## config.mk

```make
export PLATFORM = asap7
export DESIGN_NAME = mc_mem_arbiter_flat
export DESIGN_NICKNAME = d
export VERILOG_FILES = /design/src/rtl/mc_mem_arbiter_if.sv /design/src/rtl/mc_mem_arbiter.sv /design/src/flat_wrapper.sv
export SDC_FILE = /design/constraint.sdc
export NUM_CORES = 1
export LEC_CHECK = 0
export BUFFER_PORTS_ARGS = -buffer_cell BUFx2_ASAP7_75t_R
export CORE_MARGIN = 3
export CORE_UTILIZATION = 55
export CORNER = TC
export CTS_BUF_LIST = BUFx8_ASAP7_75t_R
export DETAILED_ROUTE_END_ITERATION = 8
export GPL_TIMING_DRIVEN = 0
export HOLD_SLACK_MARGIN = 15.0
export PLACE_DENSITY = 0.9
export SLEW_MARGIN = 20
export SYNTH_ARGS = -nofsm -noshare
export SYNTH_HDL_FRONTEND = slang
export SYNTH_SLANG_ARGS = --single-unit
export TNS_END_PERCENT = 1
```

## constraint.sdc

```tcl
# times in ps, capacitances in fF
create_clock -name clk -period 490 [get_ports clk]
set_input_delay 98 -clock clk [delete_from_list [all_inputs] [get_ports clk]]
set_output_delay 98 -clock clk [all_outputs]
set_load 5 [all_outputs]
```

## src/rtl/mc_mem_arbiter_if.sv

```systemverilog
// Bus bundle for mc_mem_arbiter: both requester ports plus the shared
// synchronous memory port. The arbiter connects through the slave modport;
// whatever drives the requests and models the memory uses master.
interface mc_mem_arbiter_if #(
    parameter int AW = 32,
    parameter int DW = 32
);
    logic          m0_req;
    logic          m0_we;
    logic [AW-1:0] m0_addr;
    logic [DW-1:0] m0_wdata;
    logic          m0_gnt;
    logic          m0_rvalid;
    logic [DW-1:0] m0_rdata;

    logic          m1_req;
    logic          m1_we;
    logic [AW-1:0] m1_addr;
    logic [DW-1:0] m1_wdata;
    logic          m1_gnt;
    logic          m1_rvalid;
    logic [DW-1:0] m1_rdata;

    logic          mem_en;
    logic          mem_we;
    logic [AW-1:0] mem_addr;
    logic [DW-1:0] mem_wdata;
    logic [DW-1:0] mem_rdata;

    modport slave (
        input  m0_req, m0_we, m0_addr, m0_wdata,
        output m0_gnt, m0_rvalid, m0_rdata,
        input  m1_req, m1_we, m1_addr, m1_wdata,
        output m1_gnt, m1_rvalid, m1_rdata,
        output mem_en, mem_we, mem_addr, mem_wdata,
        input  mem_rdata
    );

    modport master (
        output m0_req, m0_we, m0_addr, m0_wdata,
        input  m0_gnt, m0_rvalid, m0_rdata,
        output m1_req, m1_we, m1_addr, m1_wdata,
        input  m1_gnt, m1_rvalid, m1_rdata,
        input  mem_en, mem_we, mem_addr, mem_wdata,
        output mem_rdata
    );
endinterface

```

## src/rtl/mc_mem_arbiter.sv

```systemverilog
// Two-requester round-robin arbiter and access sequencer for the core's
// single shared synchronous memory (fixed read latency MEM_LAT, 1..15).
//
// state | meaning
// ------+-------------------------------------------------------------
// IDLE  | sample requests, latch the winner's access
// ISSUE | mem_en strobe and grant pulse to the owner, load wait counter
// WAIT  | count down the memory latency, capture read data at count 1
// RESP  | completion pulse (rvalid) to the owner
//
// All outputs are registered; requests only matter in IDLE. last_owner
// doubles as the owner of the access in flight, since it is updated on the
// same edge that the access is accepted.
module mc_mem_arbiter #(
    parameter int AW      = 32,
    parameter int DW      = 32,
    parameter int MEM_LAT = 2
) (
    input  logic            clk,
    input  logic            rst,
    mc_mem_arbiter_if.slave bus,
    output logic            busy
);
    localparam logic [3:0] LAT = 4'(MEM_LAT);

    typedef enum logic [1:0] {
        IDLE  = 2'd0,
        ISSUE = 2'd1,
        WAIT  = 2'd2,
        RESP  = 2'd3
    } state_t;

    state_t        state;
    logic          last_owner;
    logic          we_q;
    logic [AW-1:0] addr_q;
    logic [DW-1:0] wdata_q;
    logic [3:0]    cnt;

    logic          win;
    logic          win_we;
    logic [AW-1:0] win_addr;
    logic [DW-1:0] win_wdata;

    // Round-robin pick: a lone requester wins, a tie goes to whoever did not go last.
    always_comb begin
        if (bus.m0_req && bus.m1_req) begin
            win = ~last_owner;
        end else begin
            win = bus.m1_req;
        end
        win_we    = win ? bus.m1_we    : bus.m0_we;
        win_addr  = win ? bus.m1_addr  : bus.m0_addr;
        win_wdata = win ? bus.m1_wdata : bus.m0_wdata;
    end

    assign bus.mem_addr  = addr_q;
    assign bus.mem_wdata = wdata_q;

    // Sequencer FSM with registered strobes, pulses and per-requester read data.
    always_ff @(posedge clk or negedge rst) begin
        if (!rst) begin
            state         <= IDLE;
            last_owner    <= 1'b1;
            we_q          <= 1'b0;
            addr_q        <= '0;
            wdata_q       <= '0;
            cnt           <= 4'd0;
            busy          <= 1'b0;
            bus.mem_en    <= 1'b0;
            bus.mem_we    <= 1'b0;
            bus.m0_gnt    <= 1'b0;
            bus.m1_gnt    <= 1'b0;
            bus.m0_rvalid <= 1'b0;
            bus.m1_rvalid <= 1'b0;
            bus.m0_rdata  <= '0;
            bus.m1_rdata  <= '0;
        end else begin
            case (state)
                IDLE: begin
                    if (bus.m0_req || bus.m1_req) begin
                        last_owner <= win;
                        we_q       <= win_we;
                        addr_q     <= win_addr;
                        wdata_q    <= win_wdata;
                        bus.mem_en <= 1'b1;
                        bus.mem_we <= win_we;
                        bus.m0_gnt <= ~win;
                        bus.m1_gnt <= win;
                        busy       <= 1'b1;
                        state      <= ISSUE;
                    end
                end
                ISSUE: begin
                    bus.mem_en <= 1'b0;
                    bus.mem_we <= 1'b0;
                    bus.m0_gnt <= 1'b0;
                    bus.m1_gnt <= 1'b0;
                    cnt        <= LAT;
                    state      <= WAIT;
                end
                WAIT: begin
                    cnt <= cnt - 4'd1;
                    if (cnt == 4'd1) begin
                        // Writes complete without touching the requester's rdata.
                        if (!we_q) begin
                            if (last_owner) begin
                                bus.m1_rdata <= bus.mem_rdata;
                            end else begin
                                bus.m0_rdata <= bus.mem_rdata;
                            end
                        end
                        bus.m0_rvalid <= ~last_owner;
                        bus.m1_rvalid <= last_owner;
                        state         <= RESP;
                    end
                end
                RESP: begin
                    bus.m0_rvalid <= 1'b0;
                    bus.m1_rvalid <= 1'b0;
                    busy          <= 1'b0;
                    state         <= IDLE;
                end
                default: begin
                    state <= IDLE;
                end
            endcase
        end
    end
endmodule

```

## src/flat_wrapper.sv

```systemverilog
// flat-port wrapper written by rule: the top's interface ports become plain ports
module mc_mem_arbiter_flat 
#(
    parameter int AW      = 32,
    parameter int DW      = 32,
    parameter int MEM_LAT = 2
)
  (clk, rst, busy, bus_m0_req, bus_m0_we, bus_m0_addr, bus_m0_wdata, bus_m0_gnt, bus_m0_rvalid, bus_m0_rdata, bus_m1_req, bus_m1_we, bus_m1_addr, bus_m1_wdata, bus_m1_gnt, bus_m1_rvalid, bus_m1_rdata, bus_mem_en, bus_mem_we, bus_mem_addr, bus_mem_wdata, bus_mem_rdata);
  mc_mem_arbiter_if #(.AW(AW), .DW(DW)) bus_i ();
  input  logic clk;
  input  logic rst;
  output logic busy;
  input wire logic [$bits(bus_i.m0_req)-1:0] bus_m0_req;
  input wire logic [$bits(bus_i.m0_we)-1:0] bus_m0_we;
  input wire logic [$bits(bus_i.m0_addr)-1:0] bus_m0_addr;
  input wire logic [$bits(bus_i.m0_wdata)-1:0] bus_m0_wdata;
  output wire logic [$bits(bus_i.m0_gnt)-1:0] bus_m0_gnt;
  output wire logic [$bits(bus_i.m0_rvalid)-1:0] bus_m0_rvalid;
  output wire logic [$bits(bus_i.m0_rdata)-1:0] bus_m0_rdata;
  input wire logic [$bits(bus_i.m1_req)-1:0] bus_m1_req;
  input wire logic [$bits(bus_i.m1_we)-1:0] bus_m1_we;
  input wire logic [$bits(bus_i.m1_addr)-1:0] bus_m1_addr;
  input wire logic [$bits(bus_i.m1_wdata)-1:0] bus_m1_wdata;
  output wire logic [$bits(bus_i.m1_gnt)-1:0] bus_m1_gnt;
  output wire logic [$bits(bus_i.m1_rvalid)-1:0] bus_m1_rvalid;
  output wire logic [$bits(bus_i.m1_rdata)-1:0] bus_m1_rdata;
  output wire logic [$bits(bus_i.mem_en)-1:0] bus_mem_en;
  output wire logic [$bits(bus_i.mem_we)-1:0] bus_mem_we;
  output wire logic [$bits(bus_i.mem_addr)-1:0] bus_mem_addr;
  output wire logic [$bits(bus_i.mem_wdata)-1:0] bus_mem_wdata;
  input wire logic [$bits(bus_i.mem_rdata)-1:0] bus_mem_rdata;
  assign bus_i.m0_req = bus_m0_req;
  assign bus_i.m0_we = bus_m0_we;
  assign bus_i.m0_addr = bus_m0_addr;
  assign bus_i.m0_wdata = bus_m0_wdata;
  assign bus_m0_gnt = bus_i.m0_gnt;
  assign bus_m0_rvalid = bus_i.m0_rvalid;
  assign bus_m0_rdata = bus_i.m0_rdata;
  assign bus_i.m1_req = bus_m1_req;
  assign bus_i.m1_we = bus_m1_we;
  assign bus_i.m1_addr = bus_m1_addr;
  assign bus_i.m1_wdata = bus_m1_wdata;
  assign bus_m1_gnt = bus_i.m1_gnt;
  assign bus_m1_rvalid = bus_i.m1_rvalid;
  assign bus_m1_rdata = bus_i.m1_rdata;
  assign bus_mem_en = bus_i.mem_en;
  assign bus_mem_we = bus_i.mem_we;
  assign bus_mem_addr = bus_i.mem_addr;
  assign bus_mem_wdata = bus_i.mem_wdata;
  assign bus_i.mem_rdata = bus_mem_rdata;
  mc_mem_arbiter #(.AW(AW), .DW(DW), .MEM_LAT(MEM_LAT)) u_core (.clk(clk), .rst(rst), .bus(bus_i), .busy(busy));
endmodule
```

==> flow_summary_export.csv, run 1 <==
group,metric,value,unit
worst_setup_path,crit_path_cell_trace,"INVx1 -> AND5x2 -> BUFx12f -> BUFx12f -> AND4x1 -> AO21x2",
drt,vias,7984,
power,leakagePower,93.1,nW
hold_path,min_path_type,"in2async",
timing,slew_viol_final,0,
logic_synthesis,yosysTopAreaCell,"DFFASRHQNx1",
cells_and_area,syn2layout_area_growth,38.1,%
logic_synthesis,ys_ff_latch,143,
clocking,ctsHoldBuffers,0,
cells_and_area,drive_above_1_share,0.468,
placement,dpl.hpwl,2660,µm
clocking,post-cts-setup-buffers,0,
worst_setup_path,critPathKind,"reg2reg",
drt,ant_nets,0,
logic_synthesis,synthCells,577,
floorplanning,initial_core_util,0.572,
worst_setup_path,reg2reg_slack,201,ps
logic_synthesis,ys_types,31,
drt,drt_iter0_markers,216,
power,p_per_area,15100,nW/µm²
worst_setup_path,critPathBufInv,3,
worst_setup_path,cpMostUsedCell,"BUFx12f",
clocking,root_buffer,"BUFx8",
floorplanning,fp.dieW,19.1,µm
logic_synthesis,synth.avg_cell_area,0.164,µm²
floorplanning,die_y,19.1,µm
drt,post_drt_wl_per_cell,2.78,µm
clocking,cts.clk_slew.worst_paths,16,ps
drt,drcViolationCount,0,
clocking,cts_buffers,17,
placement,portBuffers,300,
power,peakVddDrop,3.59,mV
clocking,clock_path_buffers,2,
clocking,htree_levels,4,
cells_and_area,antenna_cells,0,
global_routing,grt-ovfl-total,0,
worst_setup_path,cp_top_family,"simple AND/OR/NAND/NOR gates",
timing,setup_viol,0,
logic_synthesis,ys_warn_count,1,
timing,rsz0062_at_grt,"no",
power,finalPower,1.98,mW
clocking,clkSinkCount,143,
timing,finalClockSkew,4.76,ps
cells_and_area,post-route-util,0.790,
run_status,outcome,"completed",
logic_synthesis,synth.yosys.seq_area_share,0.571,
clocking,cts_tree,"built",
timing,max_freq,3460,MHz
worst_setup_path,rr_worst_depth,6,
drt,first_pass_iters,4,
clocking,cts_resized,0,
cells_and_area,fillCellCount,813,
worst_setup_path,critical_path.max_stage_delay,80,ps
cells_and_area,fin_nets,1206,
placement,gp_congestion,0.589,
cells_and_area,multi_input_area,28.7,µm²
global_routing,grt_usage,0.103,
floorplanning,io_pins,301,
worst_setup_path,arrival,333,ps
timing,tns,0,ps
timing,min_period,289,ps
worst_setup_path,crit_fanout,10,
worst_setup_path,crit_slowest_cell,"DFFASRHQNx1",
drt,vias_per_cell,6.96,
floorplanning,die_area,366,µm²
timing,tightest_slew,105,ps
worst_setup_path,crit_required,534,ps
logic_synthesis,synthTopCellsByArea,"DFFASRHQNx1 57%, AO222x2 12%, AND4x1 7.0%",
timing,fin_hold_ws,42.8,ps
timing,hold_viol_final,0,
job,cap_viol_max_count,0,
worst_setup_path,critical_path_depth,6,
worst_setup_path,worstSetupStartpointType,"flip-flop",
worst_setup_path,worst_setup_path_end_kind,"flip-flop",
global_routing,grt_start_max_net_pins,58,
global_routing,grt_pass1_vias,7450,
logic_synthesis,netlist.area_leader.share,0.571,
logic_synthesis,synth_area,94.9,µm²
cells_and_area,regArea,54.2,µm²
timing,maxSlewHeadroom,0.673,
global_routing,grt_pass1_wl,4560,µm
clocking,clk_latency,63,ps
drt,drt_wl_total,3190,µm
timing,fin_crit_sh,0.590,
floorplanning,coreArea,166,µm²
floorplanning,rows,47,
[placed cells by master (no fill, tap or decap), drive strengths merged, types with 4 or more instances in the layout]
cell type / count
AND4: 65
BUF: 373
AO21: 72
AND2: 4
DFFASRHQN: 143
TIEHI: 143
INV: 159
AO222: 65
[worst register-to-register path, stage delays in order, from the launching register on]
cell and delay [ps]:
DFFASRHQNx1 80, INVx1 29, AND5x2 59, BUFx12f 29
BUFx12f 20, AND4x1 35, AO21x2 19
[state kept, by name (all words and copies together), names as in the netlist, 2 cells and up]
name,flops
u_core.bus.m0_rdata,32
u_core.bus.m1_rdata,32
u_core.bus.mem_addr,32
u_core.bus.mem_wdata,32
u_core.cnt,4
u_core.state,2
[power by group]
group / switching, mW / internal [mW]
Sequential: 0.0574 / 0.558
Combinational: 0.655 / 0.433
Clock: 0.129 / 0.152
[worst paths after layout]
path,start,to
worst max-delay path,u_core.cnt[0],u_core.bus.m0_rdata[30]
worst min-delay path,rst,u_core.bus.mem_wdata[23]
worst max register to register,u_core.cnt[0],u_core.bus.m0_rdata[30]
worst min register to register,u_core.bus.m0_gnt,u_core.bus.m0_gnt
max in group asynchronous,rst,u_core.last_owner
min in group clk,u_core.bus.m0_gnt,u_core.bus.m0_gnt
[per-stage QoR]
| step | instances | instance area, µm² | setup WS [ps] |
|---|---|---|---|
| 2_1_floorplan | 719 | 101 | 227 |
| 3_3_place_gp | 1113 | 126 | 32.6 |
| 3_5_place_dp | 1115 | 127 | 195 |
| 4_1_cts | 1147 | 131 | 205 |
| 5_1_grt | 1147 | 131 | 196 |
| 6_report | 1147 | 131 | 201 |
[cell families (layout without fill, tap and decap cells)]
| logic type | count (synthesis) | count (layout) | synth area share |
|---|---|---|---|
| buffers and inverters | 198 | 532 | 0.126 |
| AOI/OAI and AO/OA | 149 | 149 | 0.206 |
| DFF | 143 | 143 | 0.571 |
| and+or+nand+nor | 84 | 84 | 0.0924 |
| xor gates and xnor gates | 2 | 2 | 0.00338 |
| other | 1 | 143 | 0.000461 |
[cell usage after synthesis, drive strengths merged]
cell       number
AND2            4
AND3            3
AND4           65
AND5            1
AO21           72
AO22            2
AO221           1
AO222          65
AO32            2
BUF            50
DFFASRHQN     143
INV           148
NAND2           3
NAND3           2
NOR2            3
OA21            1
OA211           2
OA22            1
OAI21           3
OR2             2
OR3             1
TIEHI           1
XNOR2           1
XOR2            1
[routing by layer]
| metal | vias up | wire, µm | GRT usage |
|---|---|---|---|
| M1 | 2820 | - | - |
| M2 | 4144 | 831 | 0.177 |
| M3 | 830 | 1300 | 0.175 |
| M4 | 182 | 711 | 0.0987 |
| M5 | 8 | 345 | 0.0671 |
| M6 | 0 | 1 | 0 |
| M7 | - | 0 | 0 |
[layout make-up]
type	instances	area share
inverter	148	0.0501
sequential	143	0.414
timing repair buffer	302	0.174
clock buffer	21	0.0280
tie	143	0.0477
buffer	50	0.0412
multi-input combinational	235	0.219
clock inverter	11	0.00590
tap	94	0.0209
Note: power is estimated with default switching activity, not from simulation.
==> inputs of run 2 (changes only) <==
--- a/config.mk
+++ b/config.mk
@@ -5,6 +5,7 @@
 export SDC_FILE = /design/constraint.sdc
 export NUM_CORES = 1
 export LEC_CHECK = 0
+export ABC_AREA = 1
 export BUFFER_PORTS_ARGS = -buffer_cell BUFx2_ASAP7_75t_R
 export CORE_MARGIN = 3
 export CORE_UTILIZATION = 55
@@ -13,7 +14,7 @@
 export DETAILED_ROUTE_END_ITERATION = 8
 export GPL_TIMING_DRIVEN = 0
 export HOLD_SLACK_MARGIN = 15.0
-export PLACE_DENSITY = 0.9
+export PLACE_DENSITY = 0.85
 export SLEW_MARGIN = 20
 export SYNTH_ARGS = -nofsm -noshare
 export SYNTH_HDL_FRONTEND = slang
==> constraint.sdc (replaced) <==
# times in ps, capacitances in fF
create_clock -name clk -period 280 [get_ports clk]
set_input_delay 56 -clock clk [delete_from_list [all_inputs] [get_ports clk]]
set_output_delay 56 -clock clk [all_outputs]
set_load 5 [all_outputs]
==> run 2 against run 1 <==
Compared with the run above:
- combinational power grew 140%
- sequential power grew 82%
- largest power group unchanged
- clock skew shrank 0.61 ps
- the flow now finishes with violations (negative setup slack)
- largest cell class is now multi-input combinational cells
- maximum frequency grew 3.1%
- sequential share of layout area shrank 10 points
- critical path depth is the same
- cell count grew 37%
==> flow_summary_export.csv, run 2 <==
group,metric,value,unit
logic_synthesis,ys_top_cells_by_count,"208 x INVx1, 143 x DFFASRHQNx1, 137 x OAI21x1",
timing,setup_viol,2,
timing,maxSlewHeadroom,0.531,
cells_and_area,final_cell_mix,"383 x BUFx2, 209 x INVx1, 143 x DFFASRHQNx1, 143 x TIEHIx1, 137 x OAI21x1",
placement,place_inst,1469,
worst_setup_path,crit_required,324,ps
global_routing,grt_pass1_wl,5400,µm
logic_synthesis,synthArstFlopShare,1.00,
clocking,cts.clk_slew.worst_paths,18,ps
floorplanning,coreArea,233,µm²
cells_and_area,fillCellCount,1118,
floorplanning,rows,56,
logic_synthesis,ys_warn_count,1,
worst_setup_path,worst_setup_path_end_kind,"flip-flop",
logic_synthesis,synth.avg_cell_area,0.144,µm²
drt,drt_wl_total,3600,µm
global_routing,grt_usage,0.0941,
timing,rsz0062_at_grt,"yes",
power,leakagePower,118,nW
clocking,clk_latency,63,ps
power,peakVddDrop,10.3,mV
drt,dr_wl_m3,1550,µm
worst_setup_path,arrival,324,ps
worst_setup_path,crit_slowest_cell,"DFFASRHQNx1",
worst_setup_path,critPathBufInv,2,
worst_setup_path,crit_fanout,10,
placement,portBuffers,299,
cells_and_area,syn2layout_area_growth,32.2,%
drt,dr_wl_m4,746,µm
hold_path,min_path_type,"in2reg",
floorplanning,initial_core_util,0.565,
worst_setup_path,rr_worst_depth,6,
drt,wl_m2,1010,µm
cells_and_area,antenna_cells,0,
timing,tightest_slew,150,ps
run_status,failed_checks,"negative setup slack",
logic_synthesis,synthTopCellsByArea,"DFFASRHQNx1 41%, OAI21x1 12%, AOI21x1 12%",
power,p_switching,2.07,mW
job,cap_viol_max_count,0,
floorplanning,die_area,461,µm²
clocking,clock_path_buffers,2,
drt,post_drt_wl_per_cell,2.29,µm
power,p_per_area,24200,nW/µm²
run_status,outcome,"finished with violations",
power,power_frac_seq,0.266,
logic_synthesis,ys_types,26,
clocking,cts_buffers,17,
power,p_int,2.15,mW
global_routing,grt_start_max_net_pins,58,
worst_setup_path,cpMostUsedCell,"NAND2x2",
global_routing,grt_pass1_vias,9486,
timing,min_period,280,ps
worst_setup_path,reg2reg_from,"u_core.cnt[3]",
timing,hold_viol_final,0,
worst_setup_path,critPathKind,"reg2reg",
clocking,cts_tree,"built",
floorplanning,die_y,21.5,µm
power,p_comb_frac,0.615,
timing,slew_viol_final,0,
floorplanning,io_pins,301,
placement,placed_cell_area,164,µm²
logic_synthesis,yosysTopAreaCell,"DFFASRHQNx1",
placement,gp_congestion,0.578,
worst_setup_path,reg2reg_slack,-0.3,ps
drt,drcViolationCount,0,
clocking,htree_levels,4,
worst_setup_path,worstSetupStartpointType,"flip-flop",
worst_setup_path,rr_endpoint,"u_core.bus.m0_rdata[12]",
hold_path,hp-start,"bus_mem_rdata[31]",
power,finalPower,4.21,mW
logic_synthesis,yosysMostFrequentCell,"INVx1",
logic_synthesis,synthCells,914,
clocking,clkSinkCount,143,
global_routing,grt-ovfl-total,0,
logic_synthesis,synth_area,132,µm²
worst_setup_path,cp_top_family,"simple AND/OR/NAND/NOR gates",
worst_setup_path,crit_path_cell_trace,"NAND2x2 -> INVx1 -> NAND3x1 -> BUFx2 -> OAI21x1 -> NAND2x2",
placement,dpl.hpwl,2980,µm
drt,vias_per_cell,6.35,
hold_path,min_to,"u_core.bus.m1_rdata[31]",
cells_and_area,final_area,174,µm²
cells_and_area,instances_no_fill,1569,
cells_and_area,fin_nets,1610,
timing,fin_crit_sh,1.00,
logic_synthesis,netlist.area_leader.share,0.412,
cells_and_area,final_common_cell,"BUFx2",
drt,first_pass_iters,4,
timing,max_freq,3570,MHz
cells_and_area,drive_above_1_share,0.367,
power,swShare,0.490,
clocking,root_buffer,"BUFx8",
drt,ant_nets,0,
logic_synthesis,ys_ff_latch,143,
floorplanning,fp.dieW,21.5,µm
logic_synthesis,synth_top_flop_cell,"DFFASRHQNx1",
timing,finalClockSkew,4.15,ps
timing,setup_slack,-0.306,ps
power,p_clk_frac,0.120,
drt,drt_iter0_markers,208,
logic_synthesis,synth.yosys.seq_area_share,0.412,
drt,vias,9963,
worst_setup_path,critical_path.max_stage_delay,75,ps
hold_path,hold_depth,3,
[run 2: cell types whose count changed after synthesis, sizes merged, moves of 65 or more]
cell / previous run / this run
AND4: 65 / 0
OAI21: 3 / 137
NAND2: 3 / 139
AOI21: 0 / 132
AO222: 65 / 0
INV: 148 / 213
[run 2: cell type report]
cell class | count | area [µm²] | area share
Buffer | 62 | 7.79 | 0.0448
Clock buffer | 18 | 3.15 | 0.0181
Clock inverter | 14 | 1.94 | 0.0112
Inverter | 213 | 9.46 | 0.0544
Multi-Input combinational cell | 495 | 60.2 | 0.346
Sequential cell | 143 | 54.2 | 0.312
Tap cell | 112 | 3.27 | 0.0188
Tie cell | 143 | 6.25 | 0.0360
Timing Repair Buffer | 369 | 27.6 | 0.159
[run 2: cells by family after synthesis]
family | count (synthesis) | share of synthesized area
simple gates | 216 | 0.212
buf+inv | 275 | 0.130
flops | 143 | 0.412
other cells | 1 | 0.000332
compound gates | 279 | 0.246
[run 2: power by group through the flow]
stage                     registers, mW  clock network (mW)  logic [mW]
final                              1.12               0.504        2.59
after global routing               1.13               0.525        2.72
after CTS                          1.12               0.507        2.61
after detailed placement           1.14                   0        2.59
after global placement             1.14                   0        2.56
after floorplan                    1.13                   0        2.02
[run 2: worst register-to-register path, stage by stage, from the launching register on]
cell and delay, ps:
DFFASRHQNx1 75, NAND2x2 28, INVx1 24, NAND3x1 43, BUFx2 53, OAI21x1 23
NAND2x2 16
[run 2: per-stage QoR]
stage,hold WS (ps),setup TNS (ps),setup WS [ps],util
floorplan,29.3,0,24.0,-
global placement,56.5,-4323,-147,0.700
detailed placement,56.9,-111,-5.04,0.703
CTS,16.4,-39.5,-3.07,0.746
global route,15.4,-184,-9.43,0.747
finish,18.4,-0.533,-0.306,0.747
[run 2: worst max path at each step]
stage                                  from                       end  slack (ps)  cells after the start
after detailed placement  u_core.last_owner  u_core.bus.mem_wdata[10]          -5                      7
final                         u_core.cnt[3]   u_core.bus.m0_rdata[12]        -0.3                      6
after global routing          u_core.cnt[3]    u_core.bus.m0_rdata[4]          -9                      6
after CTS                     u_core.cnt[3]   u_core.bus.m1_rdata[20]          -3                      6
after floorplan               u_core.cnt[3]   u_core.bus.m0_rdata[10]          24                      6
after global placement                  rst         u_core.last_owner        -147                      1
[run 2: what timing repair did]
action,4_1_cts,5_1_grt
hold endpoints to repair,116,1
setup buffers,0,3
resized for setup,6,4
endpoints found under the setup margin,41,93
hold buffers,64,1
[run 2: routing by layer]
metal | up-vias | track usage | share of wire
M5 | 4 | 0.0446 | 0.081
M7 | - | 0 | 0
M2 | 5279 | 0.173 | 0.28
M4 | 211 | 0.0826 | 0.21
M3 | 727 | 0.168 | 0.43
M1 | 3742 | - | -
M6 | 0 | 0 | 0
==> inputs of run 3 (changes only) <==
==> constraint.sdc (replaced) <==
# times in ps, capacitances in fF
create_clock -name clk -period 260 [get_ports clk]
set_input_delay 52 -clock clk [delete_from_list [all_inputs] [get_ports clk]]
set_output_delay 52 -clock clk [all_outputs]
set_load 5 [all_outputs]
==> run 3 against run 2 <==
Compared with the run above:
- the run now ends clean
- non-clock buffer count up 28
- register-to-register slack better by 5 ps
- cell count up 1.8%
- sequential power up 7%
- global-route usage up 0.075 points
- largest cell class unchanged
==> flow_summary_export.csv, run 3 (synthesis gave the netlist of run 2 again) <==
group,metric,value,unit
power,leakagePower,122,nW
worst_setup_path,worst_setup_path_end_kind,"flip-flop",
cells_and_area,antenna_cells,0,
floorplanning,initial_core_util,0.565,
worst_setup_path,worstSetupStartpointType,"flip-flop",
worst_setup_path,crit_fanout,10,
floorplanning,fp.dieW,21.5,µm
clocking,cts.clk_slew.worst_paths,18,ps
power,p_per_area,26000,nW/µm²
clocking,cts_tree,"built",
global_routing,grt_pass1_vias,9571,
timing,max_freq,3920,MHz
cells_and_area,drive_above_1_share,0.386,
drt,vias,10000,
cells_and_area,syn2layout_area_growth,35.0,%
timing,slew_viol_final,0,
global_routing,grt_pass1_wl,5440,µm
global_routing,grt-ovfl-total,0,
worst_setup_path,arrival,298,ps
global_routing,grt_start_max_net_pins,58,
floorplanning,rows,56,
placement,place_ws,-25.0,ps
worst_setup_path,crit_required,303,ps
run_status,outcome,"completed",
drt,first_pass_iters,4,
clocking,cts_buffers,17,
timing,maxSlewHeadroom,0.540,
global_routing,grt_usage,0.0949,
floorplanning,io_pins,301,
placement,gp_congestion,0.578,
worst_setup_path,critPathKind,"reg2reg",
floorplanning,die_area,461,µm²
timing,min_period,255,ps
timing,tightest_slew,147,ps
timing,tns,0,ps
power,peakVddDrop,11.0,mV
cells_and_area,final_cell_mix,"393 x BUFx2, 208 x INVx1, 143 x DFFASRHQNx1, 143 x TIEHIx1, 137 x OAI21x1",
cells_and_area,fin_nets,1639,
floorplanning,coreArea,233,µm²
placement,dpl.hpwl,2980,µm
clocking,root_buffer,"BUFx8",
timing,rsz0062_at_grt,"yes",
clocking,clk_latency,63,ps
drt,ant_nets,0,
placement,portBuffers,299,
hold_path,min_path_type,"in2reg",
clocking,clock_path_buffers,2,
floorplanning,die_y,21.5,µm
cells_and_area,final_area,178,µm²
timing,hold_viol_final,0,
placement,placed_cell_area,164,µm²
clocking,htree_levels,4,
drt,vias_per_cell,6.26,
drt,drt_iter0_markers,205,
drt,post_drt_wl_per_cell,2.29,µm
timing,finalClockSkew,3.91,ps
cells_and_area,fillCellCount,1088,
clocking,clkSinkCount,143,
cells_and_area,final_common_cell,"BUFx2",
drt,drt_wl_total,3670,µm
cells_and_area,post-route-util,0.763,
drt,drcViolationCount,0,
timing,fin_crit_sh,0.980,
timing,setup_viol,0,
timing,setup_slack,5.13,ps
job,cap_viol_max_count,0,
-- run 3: metal layers --
layer | track usage | vias up | routed length [µm]
M1 | - | 3794 | -
M2 | 0.175 | 5285 | 1030
M3 | 0.171 | 709 | 1590
M4 | 0.0812 | 215 | 742
M5 | 0.0450 | 4 | 300
M6 | 0 | 0 | 0
M7 | 0 | - | 0
-- run 3: path summary, 6_finish.rpt --
path | endpoint | start | slack (ps) | depth (start not counted)
setup / recovery | u_core.bus.mem_wdata[10] | u_core.last_owner | 5 | 7
hold / removal | u_core.bus.m1_rdata[15] | bus_mem_rdata[15] | 17 | 3
setup reg to reg | u_core.bus.mem_wdata[10] | u_core.last_owner | 5 | 7
hold reg to reg | u_core.bus.m1_gnt | u_core.bus.m1_gnt | 57 | 1
max in group asynchronous | u_core.bus.mem_wdata[29] | rst | 81 | 5
min in group asynchronous | u_core.bus.m1_rdata[27] | rst | 25 | 3
-- run 3: metrics by stage --
step / std cells / hold slack, ps / power [mW]
2_1_floorplan: 1056 / 25.3 / 3.38
3_3_place_gp: 1467 / 56.5 / 3.98
3_5_place_dp: 1469 / 56.9 / 4.01
4_1_cts: 1577 / 15.0 / 4.59
5_1_grt: 1598 / 15.2 / 4.80
6_report: 1598 / 16.6 / 4.62
-- run 3: layout make-up --
type,count,area [µm²],area share
multi-input cells,495,61.1,0.344
flip-flops and latches,143,54.2,0.305
repair buffers,397,29.8,0.168
inverters,213,9.54,0.0537
plain buffers,62,8.19,0.0461
tie cells,143,6.25,0.0352
well taps,112,3.27,0.0184
clock buffers,18,3.15,0.0177
clock inverters,14,1.94,0.0109
repair inverters,1,0.0875,0.000493
-- run 3: critical path: stages, from the launching register on --
cell	delay (ps)
DFFASRHQNx1	69
INVx3	25
NAND2x1	18
BUFx3	34
BUFx3	39
AOI21x1	19
AOI21x1	13
OAI21x1	13
-- run 3: timing repair --
| action | in CTS | in global routing |
|---|---|---|
| endpoints found under the setup margin | 112 | 123 |
| hold endpoints to repair | 125 | 16 |
| setup buffers | 4 | 11 |
| pin swaps | 2 | 3 |
| hold buffers | 72 | 9 |
| gates resized for setup | 17 | 23 |
| cloned | 0 | 1 |
-- run 3: power by group --
part | internal (mW) | total (mW) | switching (mW)
sequential | 1.10 | 1.20 | 0.102
combinational | 0.992 | 2.88 | 1.88
clock | 0.263 | 0.543 | 0.280
total | 2.36 | 4.62 | 2.27
